===== src/rtl/bcd_10_2.sv =====
// Iterative BCD-to-binary converter: one digit per enabled cycle, MSD first, acc = acc*10 + digit.
// Optional invalid-digit detection is enabled by defining BCD_10_2_DIGIT_CHECK_EN.
module bcd_10_2 #(
  parameter int NUM_DIGITS = 3,
  parameter int BIN_WIDTH  = 10
) (
  input  logic                        clk,
  input  logic                        rst,
  input  logic                        ena,
  input  logic                        in_valid,
  output logic                        in_ready,
  input  logic [NUM_DIGITS-1:0][3:0]  digitIn,
  output logic                        out_valid,
  input  logic                        out_ready,
  output logic [BIN_WIDTH-1:0]        binOut,
  output logic                        ovf,
  output logic                        err
);

  localparam int CNT_W = (NUM_DIGITS > 1) ? $clog2(NUM_DIGITS) : 1;
  localparam int ACC_W = BIN_WIDTH + 4;

  typedef enum logic [1:0] {IDLE, CONV, DONE} state_t;

  state_t                       state;
  logic [NUM_DIGITS-1:0][3:0]   digitReg;
  logic [BIN_WIDTH-1:0]         acc;
  logic [CNT_W-1:0]             cnt;
  logic                         ovfSticky;
  logic                         errFlag;

  logic [ACC_W-1:0]             accWide;
  logic [ACC_W-1:0]             stepSum;
  logic                         stepOvf;
  logic [3:0]                   curDigit;
  logic                         inErr;

  assign in_ready = (state == IDLE) & ena;

  // The four spare accumulator bits can hold (2^BIN_WIDTH-1)*10+15, so any overflow shows up there.
  always_comb begin
    accWide  = {4'b0000, acc};
    curDigit = digitReg[cnt];
    stepSum  = (accWide << 3) + (accWide << 1) + ACC_W'(curDigit);
    stepOvf  = |stepSum[ACC_W-1:BIN_WIDTH];
  end

  always_comb begin
    inErr = 1'b0;
`ifdef BCD_10_2_DIGIT_CHECK_EN
    for (int k = 0; k < NUM_DIGITS; k++) begin
      if (digitIn[k] > 4'd9) inErr = 1'b1;
    end
`endif
  end

  always_ff @(posedge clk or negedge rst) begin
    if (!rst) begin
      state     <= IDLE;
      digitReg  <= '0;
      acc       <= '0;
      cnt       <= '0;
      ovfSticky <= 1'b0;
      errFlag   <= 1'b0;
      out_valid <= 1'b0;
      binOut    <= '0;
      ovf       <= 1'b0;
      err       <= 1'b0;
    end else if (ena) begin
      case (state)
        IDLE: begin
          if (in_valid) begin
            digitReg  <= digitIn;
            acc       <= '0;
            ovfSticky <= 1'b0;
            errFlag   <= inErr;
            cnt       <= CNT_W'(NUM_DIGITS - 1);
            state     <= CONV;
          end
        end
        CONV: begin
          acc       <= stepSum[BIN_WIDTH-1:0];
          ovfSticky <= ovfSticky | stepOvf;
          if (cnt == '0) begin
            state     <= DONE;
            out_valid <= 1'b1;
`ifdef BCD_10_2_DIGIT_CHECK_EN
            if (errFlag) begin
              binOut <= '0;
              ovf    <= 1'b0;
              err    <= 1'b1;
            end else begin
              binOut <= stepSum[BIN_WIDTH-1:0];
              ovf    <= ovfSticky | stepOvf;
              err    <= 1'b0;
            end
`else
            binOut <= stepSum[BIN_WIDTH-1:0];
            ovf    <= ovfSticky | stepOvf;
            err    <= errFlag;
`endif
          end else begin
            cnt <= cnt - 1'b1;
          end
        end
        DONE: begin
          if (out_ready) begin
            out_valid <= 1'b0;
            state     <= IDLE;
          end
        end
        default: state <= IDLE;
      endcase
    end
  end

endmodule

===== config.mk =====
export PLATFORM = asap7
export DESIGN_NAME = bcd_10_2
export DESIGN_NICKNAME = d
export VERILOG_FILES = /design/src/rtl/bcd_10_2.sv
export SDC_FILE = /design/constraint.sdc
export NUM_CORES = 1
export LEC_CHECK = 0
export BUFFER_PORTS_ARGS = -buffer_cell BUFx4_ASAP7_75t_R
export CAP_MARGIN = 20
export CORE_ASPECT_RATIO = 1.2
export CORE_MARGIN = 1
export CORE_UTILIZATION = 35
export CORNER = TC
export CTS_BUF_LIST = BUFx2_ASAP7_75t_R BUFx4_ASAP7_75t_R BUFx8_ASAP7_75t_R
export CTS_CLUSTER_DIAMETER = 8
export CTS_CLUSTER_SIZE = 12
export DETAILED_ROUTE_END_ITERATION = 10
export GPL_TIMING_DRIVEN = 0
export PLACE_DENSITY = 0.59
export SLEW_MARGIN = 10
export SYNTH_ARGS = -nofsm -noshare
export SYNTH_HDL_FRONTEND = slang
export SYNTH_SLANG_ARGS = --single-unit

===== constraint.sdc =====
# times in ps, capacitances in fF
create_clock -name clk -period 700 [get_ports clk]
set_input_delay 140 -clock clk [delete_from_list [all_inputs] [get_ports clk]]
set_output_delay 140 -clock clk [all_outputs]
set_load 1 [all_outputs]

* After elaboration in Yosys (flattened, before gate mapping) *
Cells that the tools add are included.

operators by class
  $add $sub $neg = 3
  multipliers = 0
  div/mod/pow operators = 0
  order comparisons = 1
  equality and inequality tests = 6
  shifts and indexed selects = 0
  multiplexer cells = 16
  bitwise operators = 2
  reduce and logical (&&, ||, !) cells = 11

operator list
  cell                                                                   count
  10-bit one-hot mux with 2 select lines                                 1
  13-bit by 11-bit adder with 14-bit output                              1
  14-bit by 4-bit adder with 14-bit output                               1
  4-bit AND reduction                                                    3
  10-bit 2-to-1 mux                                                      1
  2-bit 2-to-1 mux                                                       5
  3-bit AND reduction                                                    3
  4-bit binary-select mux with 2-bit select                              1
  2-bit inequality test, second input constant                           4
  2-bit one-hot mux with 3 select lines                                  1
  2-bit logical NOT                                                      2
  4-bit 2-to-1 mux                                                       1
  1-bit one-hot mux with 2 select lines                                  2
  2-bit one-hot mux with 2 select lines                                  1
  2-bit nonzero test                                                     2
  4-bit OR reduction                                                     1
  2-bit by 3-bit < comparator with 1-bit output, second input constant   1
  1-bit 2-to-1 mux                                                       3
  2-bit by 1-bit equality test with 1-bit output, second input constant  1
  2-bit equality test, second input constant                             1
  2-bit by 1-bit subtractor with 2-bit output, second input constant     1
  1-bit AND                                                              1
  1-bit OR                                                               1

storage, ports and cells
  flip-flop bits (word level) = 39
  latch bits = 0
  bits in writable memories = 0
  ROM bits = 0
  logic and storage cells = 49
  memories = 0

* Longest topological paths before layout *
Gate-level depths: netlist (run 1).

  word-level depth = 6
  mapped depth = 15
  mapped depth without buffers = 14

* Worst setup path after synthesis (run 1) *
No wires, ideal clock.

  path type = reg-to-reg
  start = register cnt[1]
  end = register ovf
  arrival time = 504.5 ps
  data required time = 681.0 ps
  path slack = 176.5 ps
  cell stages (with the launch flop) = 16
  path through = DFFASRHQNx1 BUFx2 INVx1 OR3x1 OAI21x1 FAx1 INVx1 FAx1 OR2x2 AO21x1 OAI21x1 AO221x1 MAJx2 NAND3x2 NAND2x1 OA31x2

between the ends
  longest elaborated chain between the ends = 5
  elaborated cells between the ends (all ways) = 7
  classes of those cells = 1 x add/sub; 2 x mux; 1 x bitwise; 3 x reduce/logical

ends and longest elaborated chain
  what                                       RTL line  text
  start, declared                            28        logic [CNT_W-1:0] cnt;
  start signal, assigned                     77        cnt <= CNT_W'(NUM_DIGITS - 1);
  start signal, assigned                     103       cnt <= cnt - 1'b1;
  4-bit binary-select mux with 2-bit select  43        curDigit = digitReg[cnt];
  4-bit 2-to-1 mux (implied by the code)     43
  14-bit by 4-bit adder with 14-bit output   44        stepSum = (accWide << 3) + (accWide << 1) + ACC_W'(curDigit);
  4-bit OR reduction                         45        stepOvf = |stepSum[ACC_W-1:BIN_WIDTH];
  1-bit OR                                   99        ovf <= ovfSticky | stepOvf;
  end signal, assigned                       99
  end, declared                              16        output logic ovf,

Several ways; a longest one is shown, not always the timed one. The select of a mux whose other input is x is not followed.
A chain may end at the register's enable or synchronous reset.

* Final worst setup path (run 1) *
Ends and elaborated chain as after synthesis.

==> run metrics, run 1 <==
final WL 747 um; crit path capture type flip-flop; peak supply drop 1.926 mV; DP HPWL ~600 um; grt total ovfl 0; drt wl/cell 1.589 um; Die Height 13.99 um; n_diodes 0; Period minus WS final roughly 570 ps; crit-path max FO 10; Gate Count Post-Synth 307; vias in the first global route ~2700; RSZ-0062 raised after global routing false; top_reg_cell synth DFFASRHQNx1; P_leak 35.79 nW; vias roughly 2800; slew margin rel. 0.7011; Longest Clk Path Bufs 2; synth cell count leaders DFFASRHQNx1 (39), INVx1 (31), AO21x1 (30), NOR2x1 (30), NAND2x1 (21); cell taking the most area after synthesis DFFASRHQNx1; number of DRC markers in iteration 0 44; Skew-Pair Late Insertion Delay between 50 and 60 ps; sequential area share after synthesis 0.3526; most frequent cell after synthesis DFFASRHQNx1; worst slew pin tran approximately 96 ps; M4 wire len around 48 um; slack of the critical path about 130 ps; WHS approximately 57 ps; share of layout cells above drive strength 1 0.3325; Yosys cell types 36; clk root buf BUFx4; dpl ws about 130 ps; initial core utilization 0.3552; postcts setup bufs 0; pwr dens 9479 mW/mm2; M3 WL about 400 um; DR DRC count 0; Final Hold Vio Count 0; Async SR Flop Fraction 1.000; # hold bufs at CTS 0; CTS HTree Levels 2; post-cts gate resize count 0; syn avg cell area between 0.1 and 0.15 um2; GP Congestion about 0.57; CTS tree done; nature of the critical path startpoint flip-flop; wl on M2 283 um; placeable core region about 120 um2; Vias/cell between 5 and 6; Syn-to-layout area delta 19.19%; drt first pass iters 4; Setup CP Type flip-flop to flip-flop; max-slew violations 0; Seq cells post-synth 39; outcome complete, no violations; Clock Skew about 3.6 ps; port bufs 29; Critical Path AT 613 ps; WP data required 740 ps; Die ar. ~170 um2; share of the synthesized area in the top cell type 0.3526; largest net degree at the start of global routing 40; # IOs 31; Site Rows 44; total clock sinks 39; setup TNS 0 ps; max_cap viols 0; Max Clock Freq roughly 1.7 GHz; synthesized cell area between 40 and 50 um2; post-route ant nets 0; Final nets ~400; CTS buffer count 5; GRT Util Overall 0.05708; clock-pin slew on the worst setup and hold paths between 20 and 25 ps; final worst-path cycle share 0.8189; worst hold path type flip-flop to flip-flop; Setup-failing EPs final 0; first-pass GRT wire length about 1300 um; Synth Warn # 1; die width roughly 12 um; synth top area cells DFFASRHQNx1 (35%), AO21x1 (6.3%), NOR2x1 (6.3%)
==> final cells by class <==
type | count | area, um2
tie cells | 40 | 1.750
multi-input cells | 214 | 23.87
well taps | 88 | 2.566
repair buffers | 29 | 2.960
flip-flops and latches | 39 | 14.78
clock buffers | 7 | 0.7582
fillers | 607 | 68.06
clock inverters | 1 | 0.1021
plain buffers | 20 | 1.779
inverters | 32 | 1.414
==> metrics by stage <==
step / instances / power, W / utilization / area (um2)
finish: 470 / 0.0004738 / 0.4234 / 49.98
global route: 470 / 0.0004962 / 0.4234 / 49.98
CTS: 470 / 0.0004782 / 0.4234 / 49.98
detailed placement: 462 / 0.0004356 / 0.4161 / 49.12
global placement: 462 / 0.0004345 / 0.4161 / 49.12
floorplan: 345 / 0.0003877 / - / 43.59
==> layout by cell type (no fill, tap or decap), types with 2 or more instances in the layout <==
master and instances:
AND3x1 9, AO21x1 30, INVx1 31, XNOR2x1 2, OR2x2 8, OR3x1 15, DFFASRHQNx1 39, BUFx3 6
OAI21x1 11, BUFx2 11, AND2x2 11, NAND2x1 21, BUFx4f 2, MAJx2 5, OAI22x1 11, FAx1 3
AOI21x1 5, XNOR2x2 15, NOR2x1 30, OA21x2 12, OA31x2 4, BUFx6f 2, BUFx4 34, TIEHIx1 39
OA211x2 6, AND4x1 3, XOR2x2 5
==> worst max-delay path, cell delays in order, from the launching register on <==
cell and delay (ps):
DFFASRHQNx1 72, BUFx2 39, INVx1 26, OR3x1 37, OAI21x1 12, FAx1 76
INVx1 39, FAx1 42, OR2x2 35, AO21x1 21, OAI21x1 20, AO221x1 46
MAJx2 32, NAND3x2 14, NAND2x1 16, OA31x2 27
==> report_power, final <==
part / switching [W] / total (W) / internal [W] / leakage, nW
registers: 0.0000218 / 0.000125 / 0.000103 / 6.56
clock network: 0.0000224 / 0.0000424 / 0.0000200 / 1.03
logic: 0.000156 / 0.000306 / 0.000150 / 28.2
total: 0.000200 / 0.000474 / 0.000273 / 35.8
==> worst paths after layout <==
path                       slack (ps)  cells past startpoint     endpoint      start
max in group asynchronous         576                      1       acc[6]        rst
max                               127                     15          ovf     cnt[1]
max reg2reg                       127                     15          ovf     cnt[1]
min                                57                      1    binOut[4]  binOut[4]
min in group asynchronous          96                      1  digitReg[6]        rst
min reg2reg                        57                      1    binOut[4]  binOut[4]
==> sequential cells by signal (all words and copies together) (netlist names) <==
signal / cells
acc: 10
ovfSticky: 1
state: 2
binOut: 10
digitReg: 12
out_valid: 1
ovf: 1
cnt: 2
==> cells by family after synthesis <==
kind of cell,after synthesis,synth area share
AOI/OAI and AO/OA,84,0.2330
xor gates and xnor gates,22,0.08484
adders and majority gates,8,0.03025
buffers and inverters,52,0.07615
DFF,39,0.3526
other,2,0.002086
and+or+nand+nor,100,0.2211
==> routing by layer <==
metal / vias to the layer above / global-route usage / share of wire
M1: 1118 / - / -
M7: - / 0 / 0
M2: 1563 / 0.1159 / 0.38
M6: 0 / 0 / 0
M4: 17 / 0.01686 / 0.064
M3: 106 / 0.1277 / 0.54
M5: 0 / 0.01420 / 0.020
Note: power is estimated with default switching activity, not from simulation.
==> run 2: changes to the inputs <==
--- a/config.mk
+++ b/config.mk
@@ -5,6 +5,7 @@
 export SDC_FILE = /design/constraint.sdc
 export NUM_CORES = 1
 export LEC_CHECK = 0
+export ABC_AREA = 1
 export BUFFER_PORTS_ARGS = -buffer_cell BUFx4_ASAP7_75t_R
 export CAP_MARGIN = 20
 export CORE_ASPECT_RATIO = 1.2
==> constraint.sdc (replaced) <==
# times in ps, capacitances in fF
create_clock -name clk -period 540 [get_ports clk]
set_input_delay 108 -clock clk [delete_from_list [all_inputs] [get_ports clk]]
set_output_delay 108 -clock clk [all_outputs]
set_load 1 [all_outputs]
==> run 2 against run 1 <==
  * Critical path depth grew 2
  * Critical path type unchanged
  * Setup slack got worse by 55 ps
  * Global-route usage down 0.11 points
  * Die area fell by 5.3%
==> run metrics, run 2 <==
CTS buffer count 5 (unchanged); max-slew violations 0 (unchanged); post-cts gate resize count 0 (unchanged); pwr dens 11890 mW/mm2 (+25%); post-place instance area 46.38 um2 (-5.6%); commonest non-fill, non-tap cell in the layout INVx1; postcts setup bufs 0 (unchanged); P_sw 0.0002387 W (+19%); WP buf/inv 4 (+1); commonest non-fill, non-tap cells in the layout INVx1 (51), DFFASRHQNx1 (39), TIEHIx1 (39); crit path capture type flip-flop; final WL 677 um (-9.4%); fin cells 455 (-3.2%); Final nets 390 (-2.7%); CTS HTree Levels 2 (unchanged); Critical Path AT 507 ps (-107 ps); max_cap viols 0 (unchanged); nature of the critical path startpoint flip-flop; sequential area share after synthesis 0.3761 (+0.02354); crit path cell chain BUFx12f, INVx8, NOR2x2, AO32x1, FAx1, INVx1, FAx1, INVx1, NAND3x1, AOI21x1, AOI21x1, OR2x2, NAND2x1, NOR2x1, NAND2x1, OAI21x1, NAND2x2; Max Clock Freq 2.137 GHz (+22%); Final Power 0.0005610 W (+18%); die width 11.67 um (-2.6%); clk root buf BUFx4; grt total ovfl 0 (unchanged); Sw Ratio 0.4254 (+0.002577); total clock sinks 39 (unchanged); crit-path max FO 9 (-1); final worst-path cycle share 0.8666 (+0.04774); Largest regs digitReg (12), acc (10), binOut (10); global route hottest layer M3; cell taking the most area after synthesis DFFASRHQNx1; post-synthesis compound-gate area fraction 0.1843 (-0.04862); R2R Setup Slk 72 ps (-55 ps); vias 2512 (-10%); share of the synthesized area in the top cell type 0.3761 (+0.02354); initial core utilization 0.3606 (+0.005388); Fillers 602 (-0.82%); Clk network pwr share 0.095 (+0.005); Final Hold Vio Count 0 (unchanged); xor-xnor portion of the synthesized cell area 0.09533 (+0.01049); synth top area cells DFFASRHQNx1 (38%), NOR2x1 (8.0%), AO21x1 (6.7%); peak supply drop 3.468 mV (+80%); drt first pass iters 2 (-2); vias in the first global route 2531 (-7.5%); Yosys cell types 35 (-2.8%); most frequent cell after synthesis INVx1; outcome complete, no violations; drt wl/cell 1.488 um (-6.4%); WP data required 579 ps (-161 ps); DR DRC count 0 (unchanged); internal power 0.0003223 W (+18%); Comb power frac 0.609 (-0.037); register share of total power 0.296 (+0.032); Die Height 13.61 um (-2.7%); GR Layer Usage M4 0.01994 (+0.003082); Setup-failing EPs final 0 (unchanged); post-route cell area 47.20 um2 (-5.6%); max reg flops 12 (unchanged); Syn-to-layout area delta 20.07%; first-pass GRT wire length 1143 um (-9.1%); worst slew pin tran 93.10 ps (-2.546 ps); setup TNS 0 ps (unchanged); Clock Skew 3.814 ps (+0.2442 ps); Placed Cells 447 (-3.2%); GRT Util Overall 0.05596 (-0.001124); Longest Clk Path Bufs 2 (unchanged); P_leak 33.16 nW (-7.4%); largest family of logic cells by synthesized area simple AND/OR/NAND/NOR gates; # hold bufs at CTS 0 (unchanged); Worst path top cell family by delay simple AND/OR/NAND/NOR gates; post-synthesis adder-cell area fraction 0.01558 (-0.01467); Simple-Gate Fraction of Synth Area 0.2285 (+0.007346); largest net degree at the start of global routing 40 (unchanged); Synth Warn # 1 (unchanged); slew margin rel. 0.7091 (+0.007957); Async SR Flop Fraction 1.000 (unchanged); Site Rows 42 (-4.5%); crit-path max cell delay 71 ps (-5 ps); share of layout cells above drive strength 1 0.2507 (-0.08179); CTS tree done; Skew-Pair Late Insertion Delay 56 ps (about the same); top_reg_cell synth DFFASRHQNx1; Die ar. 158.9 um2 (-5.3%); n_diodes 0 (unchanged); number of DRC markers in iteration 0 34 (-23%); synth cell count leaders INVx1 (51), DFFASRHQNx1 (39), NOR2x1 (36); Vias/cell 5.521 (-7.5%); synthesized cell area 39.31 um2 (-6.3%); Largest Register digitReg; port bufs 29 (unchanged); # IOs 31 (unchanged); RSZ-0062 raised after global routing false; Setup CP Type flip-flop to flip-flop; post-route ant nets 0 (unchanged); placeable core region 109.0 um2 (-7.7%); clock-pin slew on the worst setup and hold paths 24 ps (about the same); Seq cells post-synth 39 (unchanged); Period minus WS final 468.0 ps (-105.2 ps); GP Congestion 0.5319 (-6.5%); FF/Latch Area 14.78 um2 (unchanged); routing usage on M2 0.1181 (+0.002183); Slowest-stage cell, CP DFFASRHQNx1; worst hold path type input pin to asynchronous set/reset pin; syn avg cell area 0.1328 um2 (-2.8%); M3 GRT Util 0.1237 (-0.004063); DP HPWL 539.6 um (-9.9%); footprint of the multi-input gates 20.59 um2 (-14%); Gate Count Post-Synth 296 (-3.6%)
-- run 2: cell count changes in the layout (fill, tap and decap cells not counted), moves of 7 or more --
| cell | delta |
|---|---|
| AO22x1 | +7 |
| INVx1 | +20 |
| OA21x2 | -10 |
| OAI22x1 | -9 |
| OR3x1 | -13 |
| XNOR2x2 | -12 |
| XOR2x2 | +11 |
-- run 2: kinds of logic after synthesis --
group	Yosys count
simple gates	95
compound gates	68
buf+inv	66
flops	39
xor+xnor	23
other cells	2
fa+ha+maj	3
-- run 2: worst paths after layout --
| kind | to | depth (start not counted) | start |
|---|---|---|---|
| min in group clk | digitReg[11] | 2 | digitReg[11] |
| setup reg to reg | ovfSticky | 17 | cnt[0] |
| hold reg to reg | digitReg[11] | 2 | digitReg[11] |
| hold / removal | digitReg[1] | 1 | rst |
| max in group asynchronous | acc[6] | 1 | rst |
| setup / recovery | ovfSticky | 17 | cnt[0] |
-- run 2: per-stage QoR --
| stage | setup slack (ps) | hold WS (ps) | util |
|---|---|---|---|
| 2_1_floorplan | 101.7 | 67.37 | - |
| 3_3_place_gp | 71.75 | 70.35 | 0.4255 |
| 3_5_place_dp | 70.27 | 70.24 | 0.4255 |
| 4_1_cts | 68.29 | 66.25 | 0.4330 |
| 5_1_grt | 50.00 | 65.15 | 0.4330 |
| 6_report | 72.04 | 64.79 | 0.4330 |
-- run 2: cell type report --
class / instances / share of cell area
multi-input combinational: 189 / 0.4362
sequential: 39 / 0.3133
timing repair buffer: 29 / 0.06271
inverter: 55 / 0.05406
tap: 84 / 0.05190
tie: 40 / 0.03707
buffer: 11 / 0.02749
clock buffer: 6 / 0.01452
clock inverter: 2 / 0.002780
-- run 2: routing by layer --
layer | vias to the layer above | routed length, um
M7 | - | 0
M6 | 0 | 0
M5 | 0 | 10
M4 | 14 | 53
M3 | 104 | 351
M2 | 1376 | 261
M1 | 1018 | -
-- run 2: power groups by stage --
stage	clock [W]	combinational [W]	sequential [W]
2_1_floorplan	0	0.000288	0.000165
3_3_place_gp	0	0.000343	0.000169
3_5_place_dp	0	0.000344	0.000169
4_1_cts	0.0000543	0.000345	0.000167
5_1_grt	0.0000569	0.000361	0.000169
6_report	0.0000532	0.000342	0.000166
==> run 3: changes to the inputs <==
--- a/config.mk
+++ b/config.mk
@@ -17,7 +17,7 @@
 export CTS_CLUSTER_SIZE = 12
 export DETAILED_ROUTE_END_ITERATION = 10
 export GPL_TIMING_DRIVEN = 0
-export PLACE_DENSITY = 0.59
+export PLACE_DENSITY = 0.61
 export SLEW_MARGIN = 10
 export SYNTH_ARGS = -nofsm -noshare
 export SYNTH_HDL_FRONTEND = slang
==> constraint.sdc (replaced) <==
# times in ps, capacitances in fF
create_clock -name clk -period 409 [get_ports clk]
set_input_delay 81.8 -clock clk [delete_from_list [all_inputs] [get_ports clk]]
set_output_delay 81.8 -clock clk [all_outputs]
set_load 1 [all_outputs]
==> run 3 against run 2 <==
  * The flow now finishes with violations (setup timing)
  * Non-clock buffer count grew 16
  * Global-route usage hardly changed
  * Final cell count increased by 3.5%
  * Clock power rose by 19%
  * Wire length rose by 1.6%
  * Fmax grew 5.6%
  * First-iteration DRC count increased by 47%
  * Final area grew 2.9%
  * Die area unchanged
  * Register-to-register slack worse by 110 ps
  * Largest cell class unchanged
  * Sequential power is 32% higher
==> run metrics, run 3 (same netlist as run 2, synthesis figures left out) <==
Worst path top cell family by delay buffers and inverters; fin cells 471 (+3.5%); max_cap viols 0 (unchanged); commonest non-fill, non-tap cell in the layout INVx1; cells on worst reg2reg path 16 (-1); global route hottest layer M2; dpl ws -59.42 ps (-129.7 ps); CTS buffer count 5 (unchanged); slew margin rel. 0.7049 (-0.004181); post-route ant nets 0 (unchanged); vias 2590 (+3.1%); CTS HTree Levels 2 (unchanged); M3 GRT Util 0.1198 (-0.003908); Syn-to-layout area delta 23.59%; DR DRC count 0 (unchanged); # hold bufs at CTS 0 (unchanged); Die Height 13.61 um (unchanged); vias in the first global route 2500 (-1.2%); outcome complete, but fails checks; grt total ovfl 0 (unchanged); placeable core region 109.0 um2 (unchanged); GP Congestion 0.5175 (-2.7%); share of layout cells above drive strength 1 0.2817 (+0.03098); Critical Path AT 483 ps (-24 ps); nature of the critical path startpoint flip-flop; worst slew pin tran 94.43 ps (+1.338 ps); max reg flops 12 (unchanged); n_diodes 0 (unchanged); clock-pin slew on the worst setup and hold paths 22 ps (-2 ps); P_leak 35.83 nW (+8.1%); cell count along the critical path 16 (-1); register share of total power 0.288 (-0.008); CTS tree done; RSZ-0062 raised after global routing true; commonest non-fill, non-tap cells in the layout INVx1 (51), DFFASRHQNx1 (39), TIEHIx1 (39); crit-path max cell delay 62 ps (-8 ps); P_sw 0.0003176 W (+33%); port bufs 29 (unchanged); Vias/cell 5.499 (-0.40%); Largest Register digitReg; Max Clock Freq 2.256 GHz (+5.6%); Comb power frac 0.629 (+0.020); initial core utilization 0.3606 (unchanged); GRT Util Overall 0.05640 (+0.0004401); # IOs 31 (unchanged); Largest regs digitReg (12), acc (10), binOut (10); drt first pass iters 3 (+1); final WL 688 um (+1.6%); max-slew violations 0 (unchanged); WP data required 449 ps (-130 ps); Longest Clk Path Bufs 2 (unchanged); Placed Cells 447 (unchanged); total clock sinks 39 (unchanged); Skew-Pair Late Insertion Delay 55 ps (about the same); Setup CP Type flip-flop to flip-flop; largest net degree at the start of global routing 40 (unchanged); Setup-failing EPs final 6 (+6); number of DRC markers in iteration 0 50 (+47%); Site Rows 42 (unchanged); drt wl/cell 1.461 um (-1.8%); Period minus WS final 443.2 ps (-24.77 ps); Final Hold Vio Count 0 (unchanged); Final nets 406 (+4.1%); GR Layer Usage M4 0.01843 (-0.001514); Sw Ratio 0.4168 (-0.008616); Clock Skew 3.086 ps (-0.7282 ps); Die ar. 158.9 um2 (unchanged); internal power 0.0004444 W (+38%); first-pass GRT wire length 1154 um (+0.96%); DP HPWL 537.4 um (-0.41%); WP buf/inv 5 (+1); crit-path max FO 6 (-3); Slowest-stage cell, CP DFFASRHQNx1; Clk network pwr share 0.083 (-0.012); die width 11.67 um (unchanged); crit path capture type flip-flop; slack of the critical path -34.19 ps (-106.2 ps); fin util 0.4457 (+0.01271); routing usage on M2 0.1245 (+0.006434); violations in the final reports setup timing; pwr dens 15690 mW/mm2 (+32%); clk root buf BUFx4; peak supply drop 4.635 mV (+34%); final worst-path cycle share 1.084 (+0.2170); worst hold path type input pin to asynchronous set/reset pin; crit path cell chain BUFx12, INVx8, NOR2x2, AO32x1, FAx1, INVx1, FAx1, INVx1, NAND3x1, AOI21x1, BUFx3, AO21x1, NAND2x1, XOR2x2, NAND2x1, OA21x2
## run 3: power groups by stage
| stage | registers [W] | logic (W) | clock network [W] |
|---|---|---|---|
| after floorplan | 0.000218 | 0.000381 | 0 |
| after global placement | 0.000223 | 0.000451 | 0 |
| after detailed placement | 0.000223 | 0.000453 | 0 |
| after CTS | 0.000220 | 0.000476 | 0.0000652 |
| after global routing | 0.000223 | 0.000506 | 0.0000684 |
| final | 0.000219 | 0.000480 | 0.0000633 |
## run 3: stage by stage
step                hold WS, ps  TNS, ps  total power, W  instance area (um2)
global route              37.23   -272.0       0.0007981                48.58
finish                    38.43   -138.1       0.0007621                48.58
global placement          70.30   -156.7       0.0006735                46.35
detailed placement        70.93   -171.0       0.0006759                46.35
CTS                       40.99   -142.5       0.0007606                48.26
floorplan                 60.64   -60.95       0.0005987                40.94
## run 3: repair_timing
action                     CTS  global route
setup endpoints to repair    5             7
gates resized for setup      0             1
hold endpoints to repair     0             0
pin swaps                   12            17
setup buffers               13             5
## run 3: path summary, 6_finish.rpt
kind	start	to	slack, ps
worst max-delay path	cnt[0]	binOut[8]	-34
worst min-delay path	rst	digitReg[1]	38
worst max register to register	cnt[0]	binOut[8]	-34
worst min register to register	digitReg[11]	digitReg[11]	70
max in group asynchronous	rst	out_valid	342
min in group clk	digitIn[6]	digitReg[6]	52
## run 3: area by class of cell
| class | instances | area (um2) |
|---|---|---|
| Timing Repair Buffer | 45 | 4.476 |
| Tie cell | 40 | 1.750 |
| Clock inverter | 1 | 0.05832 |
| Clock buffer | 7 | 0.6561 |
| Multi-Input combinational cell | 189 | 20.59 |
| Sequential cell | 39 | 14.78 |
| Buffer | 11 | 1.268 |
| Fill cell | 579 | 60.42 |
| Inverter | 55 | 2.552 |
| Tap cell | 84 | 2.449 |
## run 3: per-layer routing
layer  wire length [um]  vias to the layer above
M7                    0                        -
M6                    0                        0
M5                   14                        0
M4                   55                       16
M3                  361                      100
M2                  256                     1426
M1                    -                     1048
